This design was run with a modified .lib file in place of the original IHP SG13G2 PDK's. Gate delays, capacitances and power were changed (see the excerpt below), so these are not the results of the original IHP SG13G2. The PDK's .lef, .gds and wire RC files are unchanged.

$ cat config.mk
export PLATFORM = ihp-sg13g2
export DESIGN_NAME = altusoc_gpio_in
export DESIGN_NICKNAME = d
export VERILOG_FILES = /design/src/rtl/altusoc_gpio_pkg.sv /design/src/rtl/altusoc_gpio_in_filter.sv /design/src/rtl/altusoc_gpio_in.sv
export SDC_FILE = /design/constraint.sdc
export NUM_CORES = 1
export LEC_CHECK = 0
export BUFFER_PORTS_ARGS = -buffer_cell sg13g2_buf_4
export CAP_MARGIN = 15
export CORE_ASPECT_RATIO = 0.7
export CORE_MARGIN = 17
export CORE_UTILIZATION = 25
export DETAILED_ROUTE_END_ITERATION = 6
export HOLD_SLACK_MARGIN = 0.12
export LIB_FILES = /design/modified/sg13g2_stdcell_typ_1p20V_25C.lib
export PLACE_DENSITY = 0.48
export RECOVER_POWER = 25
export SYNTH_ARGS = -nofsm -noshare
export SYNTH_HDL_FRONTEND = slang
export SYNTH_SLANG_ARGS = --single-unit
$ cat constraint.sdc
create_clock -name clk -period 0.89 [get_ports clk]
set_input_delay 0.0445 -clock clk [delete_from_list [all_inputs] [get_ports clk]]
set_output_delay 0.0445 -clock clk [all_outputs]
set_load 0.02 [all_outputs]
$ cat src/rtl/altusoc_gpio_pkg.sv
// Shared register map and address helpers for the AltuSOC GPIO input block.
package altusoc_gpio_pkg;

    typedef logic [4:0] gpio_addr_t;

    // Byte offsets of the software-visible registers.
    localparam gpio_addr_t ADDR_DATA      = 5'h00;
    localparam gpio_addr_t ADDR_RISE_EN   = 5'h04;
    localparam gpio_addr_t ADDR_FALL_EN   = 5'h08;
    localparam gpio_addr_t ADDR_STATUS    = 5'h0C;
    localparam gpio_addr_t ADDR_IRQ_EN    = 5'h10;
    localparam gpio_addr_t ADDR_DB_CYCLES = 5'h14;

    localparam int unsigned REG_WIDTH = 32;

    // Registers are word aligned; the byte-lane bits never select anything.
    function automatic gpio_addr_t word_addr(input gpio_addr_t addr);
        return {addr[4:2], 2'b00};
    endfunction

endpackage

$ cat src/rtl/altusoc_gpio_in_filter.sv
// Per-pin synchroniser and debounce filter with edge pulses.
module altusoc_gpio_in_filter
    import altusoc_gpio_pkg::*;
#(
    parameter int unsigned SYNC_STAGES = 2,
    parameter int unsigned DB_WIDTH    = 8
) (
    input  logic                clk,
    input  logic                rst_n,
    input  logic                gpio_i,
    input  logic [DB_WIDTH-1:0] db_cycles_i,
    input  logic                prime_i,
    output logic                filt_o,
    output logic                rise_o,
    output logic                fall_o
);

    logic [SYNC_STAGES-1:0] sync_q;
    logic                   sync;
    logic                   filt_q, filt_d;
    logic [DB_WIDTH-1:0]    cnt_q, cnt_d;
    logic                   update;

    assign sync = sync_q[SYNC_STAGES-1];

    // Shift the raw pin through the synchroniser chain.
    always_ff @(posedge clk or negedge rst_n) begin
        if (!rst_n) begin
            sync_q <= '0;
        end else begin
            sync_q <= {sync_q[SYNC_STAGES-2:0], gpio_i};
        end
    end

    // Debounce decision; rise/fall flag the edge on which filt will change.
    always_comb begin
        filt_d = filt_q;
        cnt_d  = cnt_q;
        update = 1'b0;
        if (prime_i) begin
            // Right after reset the filter just tracks the pin, so no edge is reported.
            filt_d = sync;
            cnt_d  = '0;
        end else if (sync == filt_q) begin
            cnt_d = '0;
        end else if (cnt_q >= db_cycles_i) begin
            // >= lets a lowered threshold act at once and keeps cnt from wrapping.
            filt_d = sync;
            cnt_d  = '0;
            update = 1'b1;
        end else begin
            cnt_d = cnt_q + DB_WIDTH'(1);
        end
    end

    // Filter state registers.
    always_ff @(posedge clk or negedge rst_n) begin
        if (!rst_n) begin
            filt_q <= 1'b0;
            cnt_q  <= '0;
        end else begin
            filt_q <= filt_d;
            cnt_q  <= cnt_d;
        end
    end

    assign filt_o = filt_q;
    assign rise_o = update & sync;
    assign fall_o = update & ~sync;

endmodule

$ cat src/rtl/altusoc_gpio_in.sv
// GPIO input capture: per-pin filters, edge status, interrupt and register port.
module altusoc_gpio_in
    import altusoc_gpio_pkg::*;
#(
    parameter int unsigned NUM_GPIO    = 4,
    parameter int unsigned SYNC_STAGES = 2,
    parameter int unsigned DB_WIDTH    = 8,
    parameter int unsigned DB_RESET    = 0
) (
    input  logic                clk,
    input  logic                rst_n,
    input  logic [NUM_GPIO-1:0] i_gpio,
    input  logic                cfg_wr,
    input  logic                cfg_rd,
    input  logic [4:0]          cfg_addr,
    input  logic [31:0]         cfg_wdata,
    output logic [31:0]         cfg_rdata,
    output logic [NUM_GPIO-1:0] o_gpio_filt,
    output logic                o_irq
);

    localparam int unsigned PRIME_LEN = SYNC_STAGES + 1;
    localparam int unsigned PRIME_W   = $clog2(PRIME_LEN + 1);

    gpio_addr_t                addr_word;
    logic [NUM_GPIO-1:0]       filt, rise, fall;
    logic [NUM_GPIO-1:0]       rise_en_q, fall_en_q, irq_en_q;
    logic [NUM_GPIO-1:0]       status_q, status_d, status_clr;
    logic [DB_WIDTH-1:0]       db_cycles_q;
    logic [REG_WIDTH-1:0]      rdata_q, rdata_d;
    logic [PRIME_W-1:0]        prime_cnt_q;
    logic                      prime;
    logic                      unused_bits;

    assign addr_word   = word_addr(cfg_addr);
    assign prime       = (prime_cnt_q != PRIME_W'(PRIME_LEN));
    assign unused_bits = ^{cfg_addr[1:0], cfg_wdata};

    for (genvar i = 0; i < NUM_GPIO; i++) begin : g_pin
        altusoc_gpio_in_filter #(
            .SYNC_STAGES (SYNC_STAGES),
            .DB_WIDTH    (DB_WIDTH)
        ) u_filter (
            .clk         (clk),
            .rst_n       (rst_n),
            .gpio_i      (i_gpio[i]),
            .db_cycles_i (db_cycles_q),
            .prime_i     (prime),
            .filt_o      (filt[i]),
            .rise_o      (rise[i]),
            .fall_o      (fall[i])
        );
    end

    // Count the post-reset priming window, then hold.
    always_ff @(posedge clk or negedge rst_n) begin
        if (!rst_n) begin
            prime_cnt_q <= '0;
        end else if (prime) begin
            prime_cnt_q <= prime_cnt_q + PRIME_W'(1);
        end
    end

    // Software-writable configuration registers.
    always_ff @(posedge clk or negedge rst_n) begin
        if (!rst_n) begin
            rise_en_q   <= '0;
            fall_en_q   <= '0;
            irq_en_q    <= '0;
            db_cycles_q <= DB_WIDTH'(DB_RESET);
        end else if (cfg_wr) begin
            case (addr_word)
                ADDR_RISE_EN:   rise_en_q   <= cfg_wdata[NUM_GPIO-1:0];
                ADDR_FALL_EN:   fall_en_q   <= cfg_wdata[NUM_GPIO-1:0];
                ADDR_IRQ_EN:    irq_en_q    <= cfg_wdata[NUM_GPIO-1:0];
                ADDR_DB_CYCLES: db_cycles_q <= cfg_wdata[DB_WIDTH-1:0];
                default: ;
            endcase
        end
    end

    // Sticky status: W1C first, then new edges, so a same-cycle set wins.
    always_comb begin
        status_clr = '0;
        if (cfg_wr && (addr_word == ADDR_STATUS)) begin
            status_clr = cfg_wdata[NUM_GPIO-1:0];
        end
        status_d = (status_q & ~status_clr) | (rise & rise_en_q) | (fall & fall_en_q);
    end

    // Status register.
    always_ff @(posedge clk or negedge rst_n) begin
        if (!rst_n) begin
            status_q <= '0;
        end else begin
            status_q <= status_d;
        end
    end

    // Read mux over the current register values (pre-write on a same-cycle write).
    always_comb begin
        rdata_d = '0;
        case (addr_word)
            ADDR_DATA:      rdata_d[NUM_GPIO-1:0] = filt;
            ADDR_RISE_EN:   rdata_d[NUM_GPIO-1:0] = rise_en_q;
            ADDR_FALL_EN:   rdata_d[NUM_GPIO-1:0] = fall_en_q;
            ADDR_STATUS:    rdata_d[NUM_GPIO-1:0] = status_q;
            ADDR_IRQ_EN:    rdata_d[NUM_GPIO-1:0] = irq_en_q;
            ADDR_DB_CYCLES: rdata_d[DB_WIDTH-1:0] = db_cycles_q;
            default: ;
        endcase
    end

    // Read data is captured on a read strobe and held until the next read.
    always_ff @(posedge clk or negedge rst_n) begin
        if (!rst_n) begin
            rdata_q <= '0;
        end else if (cfg_rd) begin
            rdata_q <= rdata_d;
        end
    end

    assign cfg_rdata   = rdata_q;
    assign o_gpio_filt = filt;
    assign o_irq       = |(status_q & irq_en_q);

endmodule

$ cat ihp-sg13g2_excerpts/config.mk
# Excerpt of ihp-sg13g2/config.mk
# A value set with ?= is a default, which the design's own settings replace.
export DONT_USE_CELLS += \
sg13g2_lgcp_1 \
sg13g2_sighold \
sg13g2_slgcp_1 \
sg13g2_dfrbp_2
export IO_PLACER_V ?= Metal2
export IO_PLACER_H ?= Metal3
export CORE_MARGIN ?= 17.5
export PLACE_DENSITY ?= 0.65
export MIN_ROUTING_LAYER    ?= Metal2
export MAX_ROUTING_LAYER    ?= Metal5
$ cat ihp-sg13g2_excerpts/tech.lef
# Excerpt of ihp-sg13g2/lef/sg13g2_tech.lef
LAYER Metal2
  TYPE ROUTING ;
  DIRECTION VERTICAL ;
  PITCH 0.48 ;
  WIDTH 0.20 ;
END Metal2
LAYER Metal3
  TYPE ROUTING ;
  DIRECTION HORIZONTAL ;
  PITCH 0.42 ;
  WIDTH 0.20 ;
END Metal3
LAYER Metal4
  TYPE ROUTING ;
  DIRECTION VERTICAL ;
  PITCH 0.48 ;
  WIDTH 0.20 ;
END Metal4
LAYER Metal5
  TYPE ROUTING ;
  DIRECTION HORIZONTAL ;
  PITCH 0.42 ;
  WIDTH 0.20 ;
END Metal5
# Excerpt of ihp-sg13g2/lef/sg13g2_stdcell.lef
SITE CoreSite
  CLASS CORE ;
  SIZE 0.48 BY 3.78 ;
END CoreSite
$ cat ihp-sg13g2_excerpts/setRC.tcl
# Excerpt of ihp-sg13g2/setRC.tcl
# kohm/um and pF/um, for estimates until the routed wires are extracted.
set_layer_rc -layer Metal2 -resistance 2.53519E-03 -capacitance 1.69121E-04
set_layer_rc -layer Metal3 -resistance 1.54329E-03 -capacitance 1.82832E-04
set_layer_rc -layer Metal4 -resistance 6.31424E-04 -capacitance 1.66454E-04
set_layer_rc -layer Metal5 -resistance 6.84051E-04 -capacitance 8.57431E-05
set_wire_rc -signal -resistance 2.07259E-03 -capacitance 1.73072E-04
set_wire_rc -clock -resistance 2.48603E-03 -capacitance 1.44812E-04
$ cat ihp-sg13g2_excerpts/modified/cells.lib
/* modified .lib: these are not the original PDK's values */
/* An excerpt, not the whole library; the values are the modified ones that the flow read. It holds,
   for a selection of cell families, the type with the most total area after synthesis of the first
   run. Some cells of the worst setup path after synthesis of the first run are included. Delay
   tables are given for some arcs of that path, cut to the rows and columns near its slews and
   loads. Where several tables fit an arc's edges, the slowest sets its delay; tables that set no
   delay on this path are left out. Further tables are examples, with their first few index points
   only. Other cells, attributes and tables are omitted. */
/* /design/modified/sg13g2_stdcell_typ_1p20V_25C.lib (modified) */
library (sg13g2_stdcell_typ_1p20V_25C) {
  delay_model : table_lookup;
  capacitive_load_unit (1,pf);
  leakage_power_unit : "1pW";
  time_unit : "1ns";
  voltage_unit : "1V";
  nom_voltage : 1.2;
  power_lut_template (POWER_7x7ds1) {
    variable_1 : input_transition_time;
    variable_2 : total_output_net_capacitance;
  }
  lu_table_template (TIMING_DELAY_7x7ds1) {
    variable_1 : input_net_transition;
    variable_2 : total_output_net_capacitance;
  }
  power_lut_template (passive_POWER_7x1ds1) {
    variable_1 : input_transition_time;
  }
  cell (sg13g2_a221oi_1) {
    area : 14.5152;
    cell_leakage_power : 211.527;
    pin (Y) {
      direction : "output";
      function : "!((A1*A2)+(B1*B2)+C1)";
      timing () {
        related_pin : "B1";
        timing_sense : negative_unate;
        timing_type : combinational;
        when : "(A1 * !A2 * B2 * !C1)";
        cell_rise (TIMING_DELAY_7x7ds1) {
          index_1 ("0.0186, 0.0966");
          index_2 ("0.001, 0.0234, 0.039");
          values ( \
            "0.0887551, 0.275496, 0.403422", \
            "0.113558, 0.303134, 0.431615" \
          );
        }
      }
    }
    pin (A1) {
      direction : "input";
      capacitance : 0.00284789;
    }
    pin (A2) {
      direction : "input";
      capacitance : 0.00288237;
    }
    pin (B1) {
      direction : "input";
      capacitance : 0.00280755;
    }
    pin (B2) {
      direction : "input";
      capacitance : 0.00289977;
    }
    pin (C1) {
      direction : "input";
      capacitance : 0.00274166;
    }
  }
  cell (sg13g2_and3_1) {
    area : 12.7008;
    cell_leakage_power : 302.124;
    pin (X) {
      direction : "output";
      function : "(A*B*C)";
      timing () {
        related_pin : "A";
        timing_sense : positive_unate;
        timing_type : combinational;
        cell_rise (TIMING_DELAY_7x7ds1) {
          index_1 ("0.0186, 0.0966, 0.174");
          index_2 ("0.001, 0.0234, 0.039");
          values ( \
            "0.0629303, 0.115856, 0.14663", \
            "0.08519, 0.138473, 0.169448", \
            "0.101394, 0.155751, 0.186742" \
          );
        }
      }
    }
    pin (A) {
      direction : "input";
      capacitance : 0.00230751;
    }
    pin (B) {
      direction : "input";
      capacitance : 0.00228811;
    }
    pin (C) {
      direction : "input";
      capacitance : 0.00229546;
    }
  }
  cell (sg13g2_buf_1) {
    area : 7.2576;
    cell_leakage_power : 177.61;
    pin (X) {
      direction : "output";
      function : "A";
      internal_power () {
        related_pin : "A";
        rise_power (POWER_7x7ds1) {
          index_1 ("0.0186, 0.0966, 0.174");
          index_2 ("0.001, 0.0234, 0.039");
          values ( \
            "0.00554299, 0.00594069, 0.00593047", \
            "0.00527976, 0.00560574, 0.00568023", \
            "0.00531661, 0.00555574, 0.0055641" \
          );
        }
      }
    }
    pin (A) {
      direction : "input";
      capacitance : 0.00181071;
    }
  }
  cell (sg13g2_buf_16) {
    area : 45.36;
    pin (X) {
      direction : "output";
      function : "A";
      timing () {
        related_pin : "A";
        timing_sense : positive_unate;
        timing_type : combinational;
        cell_rise (TIMING_DELAY_7x7ds1) {
          index_1 ("0.0186, 0.0966");
          index_2 ("0.001, 0.3744");
          values ( \
            "0.0302236, 0.0701687", \
            "0.0505494, 0.091139" \
          );
        }
      }
    }
    pin (A) {
      direction : "input";
      capacitance : 0.0136399;
    }
  }
  cell (sg13g2_dfrbpq_1) {
    area : 48.9888;
    cell_leakage_power : 1031.24;
    pin (Q) {
      direction : "output";
      function : "IQ";
      timing () {
        related_pin : "CLK";
        timing_sense : non_unate;
        timing_type : rising_edge;
        cell_rise (TIMING_DELAY_7x7ds1) {
          index_1 ("0.0186, 0.0966");
          index_2 ("0.001, 0.0234");
          values ( \
            "0.0844085, 0.11964", \
            "0.104697, 0.140239" \
          );
        }
      }
    }
    pin (CLK) {
      direction : "input";
      capacitance : 0.00265889;
      internal_power () {
        rise_power (passive_POWER_7x1ds1) {
          index_1 ("0.0186, 0.0966, 0.174");
          values ( \
            "0.0104945, 0.0101275, 0.0101526" \
          );
        }
      }
    }
    pin (D) {
      direction : "input";
      capacitance : 0.00136284;
    }
    pin (RESET_B) {
      direction : "input";
      capacitance : 0.00488319;
    }
    ff (IQ,IQN) {
      clear : "RESET_B'";
      clocked_on : "CLK";
      next_state : "D";
    }
  }
  cell (sg13g2_inv_1) {
    area : 5.4432;
    cell_leakage_power : 114.036;
    pin (Y) {
      direction : "output";
      function : "!(A)";
      timing () {
        related_pin : "A";
        timing_sense : negative_unate;
        timing_type : combinational;
        cell_rise (TIMING_DELAY_7x7ds1) {
          index_1 ("0.0186, 0.0966, 0.174");
          index_2 ("0.001, 0.0234, 0.039");
          values ( \
            "0.0172743, 0.0713134, 0.107635", \
            "0.0334601, 0.106998, 0.144767", \
            "0.0415458, 0.135265, 0.177439" \
          );
        }
      }
    }
    pin (A) {
      direction : "input";
      capacitance : 0.00260938;
    }
  }
  cell (sg13g2_mux2_1) {
    area : 18.144;
    cell_leakage_power : 556.726;
    pin (X) {
      direction : "output";
      function : "(!S*A0)+(S*A1)";
      timing () {
        related_pin : "A0";
        timing_sense : positive_unate;
        timing_type : combinational;
        cell_rise (TIMING_DELAY_7x7ds1) {
          index_1 ("0.0186, 0.0966");
          index_2 ("0.001, 0.0234, 0.039");
          values ( \
            "0.0458799, 0.0868911, 0.112669", \
            "0.0665036, 0.107708, 0.133542" \
          );
        }
      }
      internal_power () {
        related_pin : "S";
        rise_power (POWER_7x7ds1) {
          index_1 ("0.0186, 0.0966");
          index_2 ("0.001, 0.0234");
          values ( \
            "0.00735218, 0.00766047", \
            "0.0072782, 0.00757085" \
          );
        }
      }
    }
    pin (A0) {
      direction : "input";
      capacitance : 0.00250249;
    }
    pin (A1) {
      direction : "input";
      capacitance : 0.00259615;
    }
    pin (S) {
      direction : "input";
      capacitance : 0.00454528;
    }
  }
  cell (sg13g2_nand2_1) {
    area : 7.2576;
    cell_leakage_power : 220.988;
    pin (Y) {
      direction : "output";
      function : "!(A*B)";
      timing () {
        related_pin : "A";
        timing_sense : negative_unate;
        timing_type : combinational;
        cell_rise (TIMING_DELAY_7x7ds1) {
          index_1 ("0.0186, 0.0966, 0.174");
          index_2 ("0.001, 0.0234");
          values ( \
            "0.0129493, 0.0495104", \
            "0.0249122, 0.0738224", \
            "0.0308822, 0.0930856" \
          );
        }
      }
    }
    pin (A) {
      direction : "input";
      capacitance : 0.00251076;
    }
    pin (B) {
      direction : "input";
      capacitance : 0.00259096;
    }
  }
  cell (sg13g2_nor2_1) {
    area : 7.2576;
    cell_leakage_power : 139.311;
    pin (Y) {
      direction : "output";
      function : "!(A+B)";
    }
    pin (A) {
      direction : "input";
      capacitance : 0.0031319;
    }
    pin (B) {
      direction : "input";
      capacitance : 0.00300663;
    }
  }
  cell (sg13g2_nor2b_2) {
    area : 12.7008;
    pin (Y) {
      direction : "output";
      function : "!(A+!B_N)";
      timing () {
        related_pin : "B_N";
        timing_sense : positive_unate;
        timing_type : combinational;
        cell_rise (TIMING_DELAY_7x7ds1) {
          index_1 ("0.0186, 0.0966, 0.174");
          index_2 ("0.001, 0.0468");
          values ( \
            "0.0518478, 0.141228", \
            "0.0769454, 0.166404", \
            "0.0936078, 0.18359" \
          );
        }
      }
    }
    pin (A) {
      direction : "input";
      capacitance : 0.0058418;
    }
    pin (B_N) {
      direction : "input";
      capacitance : 0.00276088;
    }
  }
  cell (sg13g2_o21ai_1) {
    area : 9.072;
    cell_leakage_power : 179.829;
    pin (Y) {
      direction : "output";
      function : "!((A1+A2)*B1)";
      timing () {
        related_pin : "A2";
        timing_sense : negative_unate;
        timing_type : combinational;
        cell_fall (TIMING_DELAY_7x7ds1) {
          index_1 ("0.0966, 0.174, 0.3294, 0.6408");
          index_2 ("0.001, 0.0234, 0.039");
          values ( \
            "0.040042, 0.107994, 0.149604", \
            "0.0481736, 0.126497, 0.17008", \
            "0.0577932, 0.156294, 0.205124", \
            "0.0677792, 0.201236, 0.26118" \
          );
        }
      }
    }
    pin (A1) {
      direction : "input";
      capacitance : 0.00374242;
    }
    pin (A2) {
      direction : "input";
      capacitance : 0.00370807;
    }
    pin (B1) {
      direction : "input";
      capacitance : 0.00356269;
    }
  }
  cell (sg13g2_or4_1) {
    area : 14.5152;
    cell_leakage_power : 300.344;
    pin (X) {
      direction : "output";
      function : "(A+B+C+D)";
      timing () {
        related_pin : "A";
        timing_sense : positive_unate;
        timing_type : combinational;
        cell_rise (TIMING_DELAY_7x7ds1) {
          index_1 ("0.0186, 0.0966, 0.174");
          index_2 ("0.001, 0.0234");
          values ( \
            "0.0574175, 0.116612", \
            "0.0940355, 0.1531", \
            "0.119339, 0.179454" \
          );
        }
      }
    }
    pin (A) {
      direction : "input";
      capacitance : 0.00207028;
    }
    pin (B) {
      direction : "input";
      capacitance : 0.00199772;
    }
    pin (C) {
      direction : "input";
      capacitance : 0.00197151;
    }
    pin (D) {
      direction : "input";
      capacitance : 0.00190583;
    }
  }
  cell (sg13g2_tielo) {
    area : 7.2576;
    cell_leakage_power : 81.5657;
    pin (L_LO) {
      direction : "output";
      function : "0";
    }
  }
  cell (sg13g2_xnor2_1) {
    area : 14.5152;
    cell_leakage_power : 397.325;
    pin (Y) {
      direction : "output";
      function : "!(A^B)";
      timing () {
        related_pin : "A";
        timing_sense : non_unate;
        timing_type : combinational;
        cell_rise (TIMING_DELAY_7x7ds1) {
          index_1 ("0.0186, 0.0966, 0.174");
          index_2 ("0.001, 0.0234");
          values ( \
            "0.0331816, 0.113713", \
            "0.0499821, 0.133336", \
            "0.0604188, 0.150284" \
          );
        }
      }
    }
    pin (A) {
      direction : "input";
      capacitance : 0.00421634;
    }
    pin (B) {
      direction : "input";
      capacitance : 0.00381623;
    }
  }
}
(results with the modified .lib)
# After elaboration in Yosys (flattened, before gate mapping)
# Cells that the tools add are included.
# totals
regBits	78
input_bits	45
output_inout_bits	37
elab_cells	115
# classes
n_addsub	5
order_cmp	4
eq_ne	14
mux	39
bitwise	19
n_reduce_logical	15
# ops
op	n
2-to-1 mux 8 bit	12
adder 8 x 1 -> 8 bit (second input constant)	4
>= comparator 8 bit	4
2-to-1 mux 1 bit	24
one-hot mux 4 bit (6 select lines)	1
bitwise AND 4 bit	4
AND reduction 2 bit	8
bitwise AND 1 bit	8
2-to-1 mux 4 bit	2
!= test 2 bit (second input constant)	4
bitwise OR 4 bit	2
nonzero test 2 bit	4
== test 3 x 2 -> 1 bit (second input constant)	2
== test 3 bit (second input constant)	2
zero test 5 bit	1
== test 1 bit	4
NOT 1 bit	4
NOT 4 bit	1
OR reduction 4 bit	1
== test 3 x 1 -> 1 bit (second input constant)	1
adder 2 x 1 -> 2 bit (second input constant)	1
!= test 2 x 1 -> 1 bit (second input constant)	1
logical AND 1 bit	1

# Longest topological paths before layout
# Gate-level depths: netlist of the first run.
# depth
ltp_word	8
ltp_mapped	8
depth_no_buf	5

# Hierarchy
# A second synthesis of the first run with hierarchy kept.
# hier_totals
hier_cells	431
area_unflattened_um2	7512.8
# modules_own_cells
module	n_inst	cells_each	area_each_um2	seq_area_each_um2
altusoc_gpio_in_filter	4	66	1101.3	538.9
altusoc_gpio_in	1	167	3107.6	1665.6

# Worst setup path after synthesis of the first run
# Ideal clock, no wire load.
# synth_timing
path_type	register -> register
from	register db_cycles_q[0]
to	register status_q[0]
setup_time_ps	64
t_arrival_ps	636
t_required_ps	826
slack_ps	191
path_stages_with_launch	7
path_buffers	1
period_less_slack_ps	699
path_cell_list	dfrbpq_1 -> buf_16 -> nor2b_2 -> a221oi_1 -> a221oi_1 -> o21ai_1 -> a21o_1
# synth_between
elab_chain_len	8
word_cells_on_any_way	10
cone_classes	order compare (1); mux (3); bitwise (6)
# synth_lines
element	line_no	source
start: declaration	altusoc_gpio_in.sv:29	logic [DB_WIDTH-1:0] db_cycles_q;
start signal: assignment	altusoc_gpio_in.sv:70	db_cycles_q <= DB_WIDTH'(DB_RESET);
start signal: assignment	altusoc_gpio_in.sv:76	ADDR_DB_CYCLES: db_cycles_q <= cfg_wdata[DB_WIDTH-1:0];
>= comparator 8 bit *	altusoc_gpio_in_filter.sv:46	end else if (cnt_q >= db_cycles_i) begin
2-to-1 mux 1 bit *	altusoc_gpio_in_filter.sv:46	
2-to-1 mux 1 bit *	altusoc_gpio_in_filter.sv:44	end else if (sync == filt_q) begin
2-to-1 mux 1 bit *	altusoc_gpio_in_filter.sv:40	if (prime_i) begin
bitwise AND 1 bit	altusoc_gpio_in_filter.sv:68	assign rise_o = update & sync;
bitwise AND 4 bit	altusoc_gpio_in.sv:88	status_d = (status_q & ~status_clr) | (rise & rise_en_q) | (fall & fall_en_q);
bitwise OR 4 bit	altusoc_gpio_in.sv:88	
bitwise OR 4 bit *	altusoc_gpio_in.sv:88	
named net status_d[0]	altusoc_gpio_in.sv:28	logic [NUM_GPIO-1:0] status_q, status_d, status_clr;
end signal: assignment	altusoc_gpio_in.sv:96	status_q <= status_d;
end: declaration	altusoc_gpio_in.sv:28	
# Mark *: on every way through the listed nets, which the timed path passes. The rest lies on a longest branch.
# A chain may end at the register's enable or synchronous reset.

# Worst setup path after layout of the first run
# layout_timing
from	register db_cycles_q[3]
to	register g_pin[3].u_filter.cnt_q[2]
# layout_between
elab_chain_len	4
# layout_lines
element	line_no	source
>= comparator 8 bit	altusoc_gpio_in_filter.sv:46	
2-to-1 mux 8 bit	altusoc_gpio_in_filter.sv:46	
2-to-1 mux 8 bit	altusoc_gpio_in_filter.sv:44	
2-to-1 mux 8 bit	altusoc_gpio_in_filter.sv:40	
named net g_pin[3].u_filter.cnt_d[2]	altusoc_gpio_in_filter.sv:21	logic [DB_WIDTH-1:0] cnt_q, cnt_d;
end signal: assignment	altusoc_gpio_in_filter.sv:63	cnt_q <= cnt_d;
end: declaration	altusoc_gpio_in_filter.sv:21	
# The timed path passes the listed nets, and every way through them passes these cells.

# Cells and area after synthesis of the first run, for the excerpt's cell types
# synth_cells_by_type
cell_type	n	total_area_um2
dfrbpq_1	78	3821.1
mux2_1	34	616.9
buf_1	44	319.3
xnor2_1	21	304.8
o21ai_1	32	290.3
nor2_1	33	239.5
a221oi_1	13	188.7
inv_1	26	141.5
nand2_1	19	137.9
buf_16	1	45.4
or4_1	2	29.0
and3_1	2	25.4
nor2b_2	2	25.4
tielo	1	7.3
other types (20)	146	1649.0
all cells	454	7841.5

# Cell delays on the worst setup path before layout of the first run
# Ideal clock, no wire load.
# synth_path_start
path_type	register -> register
launch_clk_at_ns	0.0000
# synth_arcs
cell_type	arc	edge_in_out	in_slew_ns	load_cap_pF	cell_delay_ns	t_out_ns
dfrbpq_1	CLK->Q	rise->rise	0.0000	0.0139	0.0998	0.0998
buf_16	A->X	rise->rise	0.0359	0.0157	0.0363	0.1361
nor2b_2	B_N->Y	rise->rise	0.0102	0.0067	0.0603	0.1964
a221oi_1	B1->Y	rise->fall	0.0307	0.0028	0.0543	0.2507
a221oi_1	B1->Y	fall->rise	0.0606	0.0157	0.2253	0.4760
o21ai_1	A2->Y	rise->fall	0.2433	0.0026	0.0589	0.5350
a21o_1	A2->X	fall->fall	0.0349	0.0014	0.1006	0.6355
# synth_capture
t_arrival_ns	0.6355
t_required_ns	0.8262
slack_ns	0.1906

(results with the modified .lib)
==> flow_summary.json, run 1 <==
{
  "run_status": "finished, violations left",
  "netlist_top_cells_area": "sg13g2_dfrbpq_1, sg13g2_mux2_1, sg13g2_buf_1",
  "min_delay_worst_endpoint": "irq_en_q[1]",
  "ir_worst_vdd_mv": 8.653,
  "violations_in_the_final_reports": "fanout limit",
  "path_cells": "buf_1 -> a221oi_1 -> a221oi_1 -> o21ai_1 -> nor2_1",
  "start_util_pct": 25.85,
  "grt.total_usage_pct": 4.444,
  "hp-class": "in -> reg",
  "antennaDiodeCount": 0,
  "layout-area-overhead-vs-synth_pct": 16.80,
  "htree_num_levels": 4,
  "cts_max_path_buffers": 2,
  "final_layout_size_suffix_gt1_share_pct": 10.84,
  "gp_congestion": 0.4614,
  "drt-metal2-wl_um": 7403,
  "multi_input_comb_area_mm2": 0.003193,
  "period_minus_slack_ns": 0.8051,
  "io_buffers": 31,
  "vias_per_cell": 5.933,
  "timing.critical_path.slowest_stage_cell": "sg13g2_o21ai_1",
  "power_per_cell_area_mw_per_mm2": 1226,
  "fin_worst_hold_slack_ns": 0.1339,
  "first_pass_grt_wire_length_um": 22490,
  "max_slew.worst_pin.slew_ns": 0.2706,
  "achievable-frequency_mhz": 1242,
  "end_kind": "flop",
  "critical-path-top-cell-by-count": "sg13g2_a221oi_1",
  "detail_route.iter0.violations": 118,
  "reg2reg_to": "g_pin[3].u_filter.cnt_q[2]",
  "clock_skew_ns": 0.004634,
  "drv_cap": 0,
  "reg2reg_setup_slack_ns": 0.08,
  "post_synth_and_or_nand_nor_area_fraction_pct": 16.59,
  "post-dp-hpwl_um": 11370,
  "cts.sink_count": 78,
  "commonest_cells_after_routing_fill_and_taps_aside": "sg13g2_dfrbpq_1, sg13g2_buf_1, sg13g2_mux2_1",
  "finalNetCount": 571,
  "worst_setup_path_start_kind": "flop",
  "leakagePower_uw": 1.995,
  "yosys-mux-area-fraction_pct": 8.122,
  "hold_path.startpoint": "cfg_wr",
  "num_tap_cells": 0,
  "tritoncts": "done",
  "grt_antenna_before_repair": 0,
  "fp-row-count": 38,
  "metal3_wirelength_um": 6810,
  "final_min_period_over_clock_period_pct": 90.46,
  "fin_setup_tns_ns": 0,
  "synth.yosys.seq_area_share_pct": 48.73,
  "wire_per_inst_um": 27.37,
  "die_y_um": 182.2,
  "synthesis.area_mm2": 0.007842,
  "synth_area_per_cell_um2": 17.27,
  "grt_pass1_vias": 3334,
  "final_common_cell": "sg13g2_dfrbpq_1",
  "relSlewSlack_pct": 89.21,
  "route.detailed.drc": 0,
  "wl_um": 14400,
  "yosysUniqueCellTypes": 34,
  "syn_inst": 454,
  "yosysWarnings": 1,
  "post_synthesis_cell_type_with_the_largest_combined_area": "sg13g2_dfrbpq_1",
  "dr_pass1_iterations": 4,
  "totalPowerFinal_uw": 11230,
  "layout.cell_area.non_filler_mm2": 0.009159,
  "synth_compound_area_share_pct": 9.714,
  "worst-endpoint-arrival_ns": 0.87,
  "grt_overflow_total": 0,
  "crit_type": "reg -> reg",
  "r2r_cells": 5,
  "clk-insertion-delay-late_ns": 0.13,
  "finish.utilization_pct": 30.19,
  "cts-root-buf": "sg13g2_buf_8",
  "slew_violations": 0,
  "final_hold_viol_count": 0,
  "yosys_register_bits": 78,
  "std_cell_core_area_mm2": 0.03034,
  "final_setup_vio_count": 0,
  "grt_setup_unrepaired": "false",
  "critical_path.max_fanout": 8,
  "post-synth-top-area-fraction_pct": 48.73,
  "number_of_instances_on_the_worst_hold_path": 4,
  "die_outline_area_mm2": 0.04476,
  "die_x_um": 245.7,
  "post_cts_resize_count": 0,
  "fill_cells": 2012,
  "cpPeakStageDelay_ns": 0.24,
  "tritoncts.num_buffers": 17,
  "number_of_max_fanout_violations_in_the_final_report": 1,
  "vias": 3121,
  "worstReg2RegStart": "db_cycles_q[3]",
  "top_level_ports": 82,
  "clock_pin_slew_on_the_worst_setup_and_hold_paths_ns": 0.01,
  "cell_area_after_placement_mm2": 0.008107,
  "cp.required_ns": 0.95,
  "final-seq-area_mm2": 0.003821,
  "dr_wl_metal4_um": 182,
  "synth_comb_area_leader": "simple AND/OR/NAND/NOR gates",
  "grt_start_max_net_pins": 17,
  "synth_xor_area_share_pct": 6.294,
  "antenna_left": 0
}
==> cell type report <==
cell class                      count  area share [%]
Timing Repair Buffer               92           11.27
Clock buffer                       17           8.181
Tie cell                           24           1.902
Sequential cell                    78           41.72
Multi-Input combinational cell    285           34.87
Clock inverter                      2          0.1189
Inverter                           28           1.941
==> cell usage after synthesis, drive strengths merged <==
cell type and count:
nor3 9, and3 2, nor2b 20, a21o 4, nor4 6, buf 61
xor2 13, and2 2, o21ai 32, nand3 13, nand4 4, nor2 47
nand3b 8, dfrbpq 78, nand2 19, dlygate4sd2 1, or2 1, mux2 35
a21oi 16, a22oi 8, tielo 1, a221oi 13, or4 2, inv 28
xnor2 21, nand2b 10
==> report_power, final <==
part,switching (uW),internal (uW)
registers,483,5280
logic,982,835
clock network,1040,2600
==> worst max-delay path by stage <==
| stage | end | slack [ns] | start |
|---|---|---|---|
| floorplan | status_q[0] | 0.19 | db_cycles_q[0] |
| global placement | g_pin[3].u_filter.cnt_q[7] | 0.10 | db_cycles_q[2] |
| detailed placement | g_pin[3].u_filter.cnt_q[2] | 0.1 | db_cycles_q[2] |
| CTS | g_pin[3].u_filter.cnt_q[4] | 0.1 | db_cycles_q[2] |
| global route | g_pin[3].u_filter.cnt_q[1] | 0.03 | db_cycles_q[2] |
| finish | g_pin[3].u_filter.cnt_q[2] | 0.08 | db_cycles_q[3] |
==> routing by layer <==
metal   global-route usage, %  vias to the layer above  share of wire [%]
Metal1                      -                     1682                  -
Metal2                  10.16                     1398                 51
Metal3                  7.826                       41                 47
Metal4                0.03937                        0                1.3
Metal5                      0                        -                  0
==> cells by family after synthesis <==
kind of cell    Yosys count
compound gates           73
xor+xnor                 34
buf+inv                  90
flops                    78
mux                      35
other cells               1
simple gates            143
==> stage by stage <==
stage / worst slack (ns) / instances
floorplan: 0.1906 / 477
global placement: 0.1043 / 485
detailed placement: 0.09626 / 485
CTS: 0.09661 / 526
global route: 0.02525 / 526
finish: 0.08491 / 526
==> what timing repair did <==
| action | 4_1_cts | 5_1_grt |
|---|---|---|
| hold endpoints to repair | 45 | 0 |
| setup buffers | 0 | 0 |
| hold buffers | 22 | 0 |
==> worst max-delay path: cells and delay by family, from the launching register on <==
kind / cells / cell delay [ns]
flip-flops: 1 / 0.14
buffers and inverters: 1 / 0.06
AO/OA/AOI/OAI: 3 / 0.48
AND/OR/NAND/NOR: 1 / 0.06
==> state kept, by name (all words and copies together), names as in the netlist <==
register / cells
irq_en_q: 4
fall_en_q: 4
g_pin.u_filter.cnt_q: 32
prime_cnt_q: 2
rise_en_q: 4
db_cycles_q: 8
cfg_rdata: 8
g_pin.u_filter.filt_o: 4
status_q: 4
g_pin.u_filter.sync_q: 8
Power figures use the tool's default switching activity.
==> run 2, diff against run 1 <==
--- a/config.mk
+++ b/config.mk
@@ -14,7 +14,7 @@
 export HOLD_SLACK_MARGIN = 0.12
 export LIB_FILES = /design/modified/sg13g2_stdcell_typ_1p20V_25C.lib
 export PLACE_DENSITY = 0.48
-export RECOVER_POWER = 25
+export RECOVER_POWER = 50
 export SYNTH_ARGS = -nofsm -noshare
 export SYNTH_HDL_FRONTEND = slang
 export SYNTH_SLANG_ARGS = --single-unit
(results with the modified .lib)
==> flow_summary.json, run 2 (same netlist as run 1, synthesis figures left out) <==
{
  "run_status": "finished, violations left",
  "violations_in_the_final_reports": "fanout limit",
  "layout-area-overhead-vs-synth_pct": 16.43,
  "leakagePower_uw": 1.995,
  "detail_route.iter0.violations": 113,
  "fin_worst_hold_slack_ns": 0.1339,
  "relSlewSlack_pct": 89.21,
  "largest_reg_flops": 32,
  "cts_setup_buffers": 0,
  "finalNetCount": 571,
  "totalPowerFinal_uw": 11170,
  "worst-endpoint-arrival_ns": 0.87,
  "die_x_um": 245.7,
  "cts-root-buf": "sg13g2_buf_8",
  "drt-metal2-wl_um": 7397,
  "clock_power_share_pct": 32.6,
  "achievable-frequency_mhz": 1242,
  "largest_reg_by_ff_count": "g_pin.u_filter.cnt_q",
  "metal3_wirelength_um": 6818,
  "finish.utilization_pct": 30.10,
  "dr_wl_metal4_um": 178,
  "period_minus_slack_ns": 0.8052,
  "vias_per_cell": 5.947,
  "grt_overflow_total": 0,
  "htree_num_levels": 4,
  "drv_cap": 0,
  "grt_start_max_net_pins": 17,
  "die_y_um": 182.2,
  "tritoncts": "done",
  "number_of_max_fanout_violations_in_the_final_report": 1,
  "ir_worst_vdd_mv": 8.688,
  "clk-insertion-delay-late_ns": 0.13,
  "crit_type": "reg -> reg",
  "max_slew.worst_pin.slew_ns": 0.2706,
  "clock_pin_slew_on_the_worst_setup_and_hold_paths_ns": 0.01,
  "num_tap_cells": 0,
  "grt_antenna_before_repair": 0,
  "power.internal_uw": 8661,
  "fin_setup_tns_ns": 0,
  "hp-class": "in -> reg",
  "grt.total_usage_pct": 4.444,
  "top_level_ports": 82,
  "fp-row-count": 38,
  "first_pass_grt_wire_length_um": 22490,
  "switching_portion_of_total_power_pct": 22.47,
  "wl_um": 14390,
  "post-dp-hpwl_um": 11370,
  "power.share.combinational_pct": 15.8,
  "slew_violations": 0,
  "final_setup_vio_count": 0,
  "power.switching_uw": 2510,
  "commonest_cells_after_routing_fill_and_taps_aside": "sg13g2_dfrbpq_1, sg13g2_buf_1, sg13g2_mux2_1",
  "final_common_cell": "sg13g2_dfrbpq_1",
  "cp.required_ns": 0.95,
  "final_hold_viol_count": 0,
  "antenna_left": 0,
  "vias": 3128,
  "fraction_of_power_consumed_by_sequential_logic_pct": 51.6,
  "critical_path.max_fanout": 8,
  "cts.sink_count": 78,
  "wire_per_inst_um": 27.37,
  "grt_pass1_vias": 3334,
  "io_buffers": 31,
  "worst_setup_path_start_kind": "flop",
  "final_min_period_over_clock_period_pct": 90.47,
  "die_outline_area_mm2": 0.04476,
  "std_cell_core_area_mm2": 0.03034,
  "gp_congestion": 0.4614,
  "start_util_pct": 25.85,
  "route.detailed.drc": 0,
  "dr_pass1_iterations": 4,
  "grt_setup_unrepaired": "false",
  "tritoncts.num_buffers": 17,
  "end_kind": "flop",
  "power_per_cell_area_mw_per_mm2": 1224,
  "clock_skew_ns": 0.004637,
  "cts_max_path_buffers": 2,
  "final_layout_size_suffix_gt1_share_pct": 10.08,
  "post_cts_resize_count": 0,
  "antennaDiodeCount": 0
}
## run 2: worst paths after layout
| check | from | to | slack [ns] | cells after the start |
|---|---|---|---|---|
| max | db_cycles_q[3] | g_pin[3].u_filter.cnt_q[2] | 0.08 | 5 |
| max reg2reg | db_cycles_q[3] | g_pin[3].u_filter.cnt_q[2] | 0.08 | 5 |
| max in group asynchronous | rst_n | g_pin[3].u_filter.cnt_q[1] | 0.36 | 4 |
| min reg2reg | prime_cnt_q[0] | prime_cnt_q[0] | 0.14 | 1 |
| min in group asynchronous | rst_n | g_pin[3].u_filter.sync_q[0] | 0.27 | 2 |
| min | cfg_wr | irq_en_q[1] | 0.13 | 4 |
## run 2: final cells by class
type / instances / area [um2]
clock buffers: 17 / 749.3
flip-flops and latches: 78 / 3821
clock inverters: 2 / 10.89
fillers: 2016 / 21210
tie cells: 24 / 174.2
inverters: 28 / 177.8
multi-input cells: 285 / 3193
repair buffers: 92 / 1003
## run 2: stage by stage
stage	setup WS, ns	std cells	cell area (um2)
finish	0.08480	526	9130
global route	0.02525	526	9130
CTS	0.09661	526	9226
detailed placement	0.09626	485	8107
global placement	0.1043	485	8107
floorplan	0.1906	477	8009
## run 2: layer usage
metal   vias to the layer above  GRT usage (%)  part of all wire (%)
Metal1                     1682              -                     -
Metal3                       41          7.826                    47
Metal5                        -              0                     0
Metal2                     1405          10.16                    51
Metal4                        0        0.03937                   1.2
## run 2: what timing repair did
item / 4_1_cts / 5_1_grt
hold endpoints to repair: 45 / 0
endpoints found under the setup margin: 0 / 0
hold buffers: 22 / 0
## run 2: power by group through the flow
stage          Clock, uW  Combinational (uW)  Sequential [uW]
2_1_floorplan          0                1630             5520
3_3_place_gp           0                1780             5800
3_5_place_dp           0                1790             5810
4_1_cts             3700                1860             5790
5_1_grt             3840                1980             5860
6_report            3640                1770             5760
## run 2: worst max-delay path, stage by stage (launching register included)
cell and delay [ns]:
sg13g2_dfrbpq_1 0.14, sg13g2_buf_1 0.06, sg13g2_a221oi_1 0.14, sg13g2_a221oi_1 0.10, sg13g2_o21ai_1 0.24, sg13g2_nor2_1 0.06
==> run 3, diff against run 2 <==
==> constraint.sdc (replaced) <==
create_clock -name clk -period 0.89 [get_ports clk]
set_input_delay 0.0445 -clock clk [delete_from_list [all_inputs] [get_ports clk]]
set_output_delay 0.0445 -clock clk [all_outputs]
set_load 0.01 [all_outputs]
(results with the modified .lib)
==> flow_summary.json, run 3 (same netlist as run 1, synthesis figures left out) <==
{
  "antennaDiodeCount": 0,
  "start_util_pct": 25.85,
  "ir_worst_vdd_mv": 8.684,
  "vias_per_cell": 5.949,
  "fin_worst_hold_slack_ns": 0.1335,
  "hp-class": "in -> reg",
  "wl_um": 14390,
  "instances_no_fill": 526,
  "post-dp-hpwl_um": 11370,
  "cts.sink_count": 78,
  "clock_pin_slew_on_the_worst_setup_and_hold_paths_ns": 0.01,
  "dr_pass1_iterations": 4,
  "worst_setup_path_start_kind": "flop",
  "largest_reg_flops": 32,
  "grt_pass1_vias": 3334,
  "wire_per_inst_um": 27.37,
  "die_outline_area_mm2": 0.04476,
  "number_of_max_fanout_violations_in_the_final_report": 1,
  "achievable-frequency_mhz": 1242,
  "cts-root-buf": "sg13g2_buf_8",
  "violations_in_the_final_reports": "fanout limit",
  "layout-area-overhead-vs-synth_pct": 16.52,
  "final_ws_setup_ns": 0.08491,
  "post-place-cells": 485,
  "grt_setup_unrepaired": "false",
  "largest_reg_by_ff_count": "g_pin.u_filter.cnt_q",
  "htree_num_levels": 4,
  "grt_start_max_net_pins": 17,
  "cts_setup_buffers": 0,
  "antenna_left": 0,
  "tritoncts": "done",
  "power_per_cell_area_mw_per_mm2": 1215,
  "crit_type": "reg -> reg",
  "std_cell_core_area_mm2": 0.03034,
  "gp_congestion": 0.4614,
  "final_setup_vio_count": 0,
  "grt_overflow_total": 0,
  "cts_max_path_buffers": 2,
  "leakagePower_uw": 1.995,
  "final_hold_viol_count": 0,
  "post_cts_resize_count": 0,
  "final_common_cell": "sg13g2_dfrbpq_1",
  "die_x_um": 245.7,
  "fin_setup_tns_ns": 0,
  "drv_cap": 0,
  "fp-row-count": 38,
  "grt_antenna_before_repair": 0,
  "route.detailed.drc": 0,
  "clk-insertion-delay-late_ns": 0.13,
  "finalNetCount": 571,
  "top_level_ports": 82,
  "final_min_period_over_clock_period_pct": 90.46,
  "period_minus_slack_ns": 0.8051,
  "end_kind": "flop",
  "tritoncts.num_buffers": 17,
  "slew_violations": 0,
  "clock_skew_ns": 0.004637,
  "cp.required_ns": 0.95,
  "grt.total_usage_pct": 4.444,
  "critical_path.max_fanout": 8,
  "run_status": "finished, violations left",
  "max_slew.worst_pin.slew_ns": 0.2706,
  "finish.utilization_pct": 30.12,
  "die_y_um": 182.2,
  "post-place-ws_ns": 0.09626,
  "num_tap_cells": 0,
  "first_pass_grt_wire_length_um": 22490,
  "cts-hold-fix-buffers": 22,
  "worst-endpoint-arrival_ns": 0.87,
  "detail_route.iter0.violations": 113,
  "final_layout_size_suffix_gt1_share_pct": 10.08,
  "commonest_cells_after_routing_fill_and_taps_aside": "sg13g2_dfrbpq_1, sg13g2_buf_1, sg13g2_mux2_1",
  "relSlewSlack_pct": 89.21,
  "vias": 3129,
  "io_buffers": 31
}
==> run 3: layout make-up <==
cell class                 count  area (um2)
tie                           24       174.2
timing repair buffer          92        1011
inverter                      28       177.8
sequential                    78        3821
clock buffer                  17       749.3
fill                        2015       21200
clock inverter                 2       10.89
multi-input combinational    285        3193
==> run 3: path summary, 6_finish.rpt <==
kind | start | endpoint | slack [ns] | cells after the start
setup reg to reg | db_cycles_q[3] | g_pin[3].u_filter.cnt_q[2] | 0.08 | 5
hold reg to reg | prime_cnt_q[0] | prime_cnt_q[0] | 0.14 | 1
setup / recovery | db_cycles_q[3] | g_pin[3].u_filter.cnt_q[2] | 0.08 | 5
max in group asynchronous | rst_n | g_pin[3].u_filter.cnt_q[1] | 0.36 | 4
min in group asynchronous | rst_n | g_pin[3].u_filter.sync_q[0] | 0.27 | 2
hold / removal | cfg_wr | irq_en_q[1] | 0.13 | 4
==> run 3: critical path: stages (launching register included) <==
cell	delay [ns]
sg13g2_dfrbpq_1	0.14
sg13g2_buf_1	0.06
sg13g2_a221oi_1	0.14
sg13g2_a221oi_1	0.10
sg13g2_o21ai_1	0.24
sg13g2_nor2_1	0.06
==> run 3: power by group <==
part           internal, uW  switching (uW)  total (uW)
registers              5280             479        5760
logic                   790             905        1690
clock network          2600            1050        3640
total                  8670            2430       11100
==> run 3: metal layers <==
metal / vias up / track usage [%] / routed length (um)
Metal1: 1682 / - / -
Metal2: 1404 / 10.16 / 7395
Metal5: - / 0 / 0
Metal3: 43 / 7.826 / 6816
Metal4: 0 / 0.03937 / 182
==> run 3: stage by stage <==
stage / area, um2 / total power (uW)
after global placement: 8107 / 7495
final: 9137 / 11100
after global routing: 9137 / 11600
after detailed placement: 8107 / 7522
after CTS: 9226 / 11280
after floorplan: 8009 / 7062
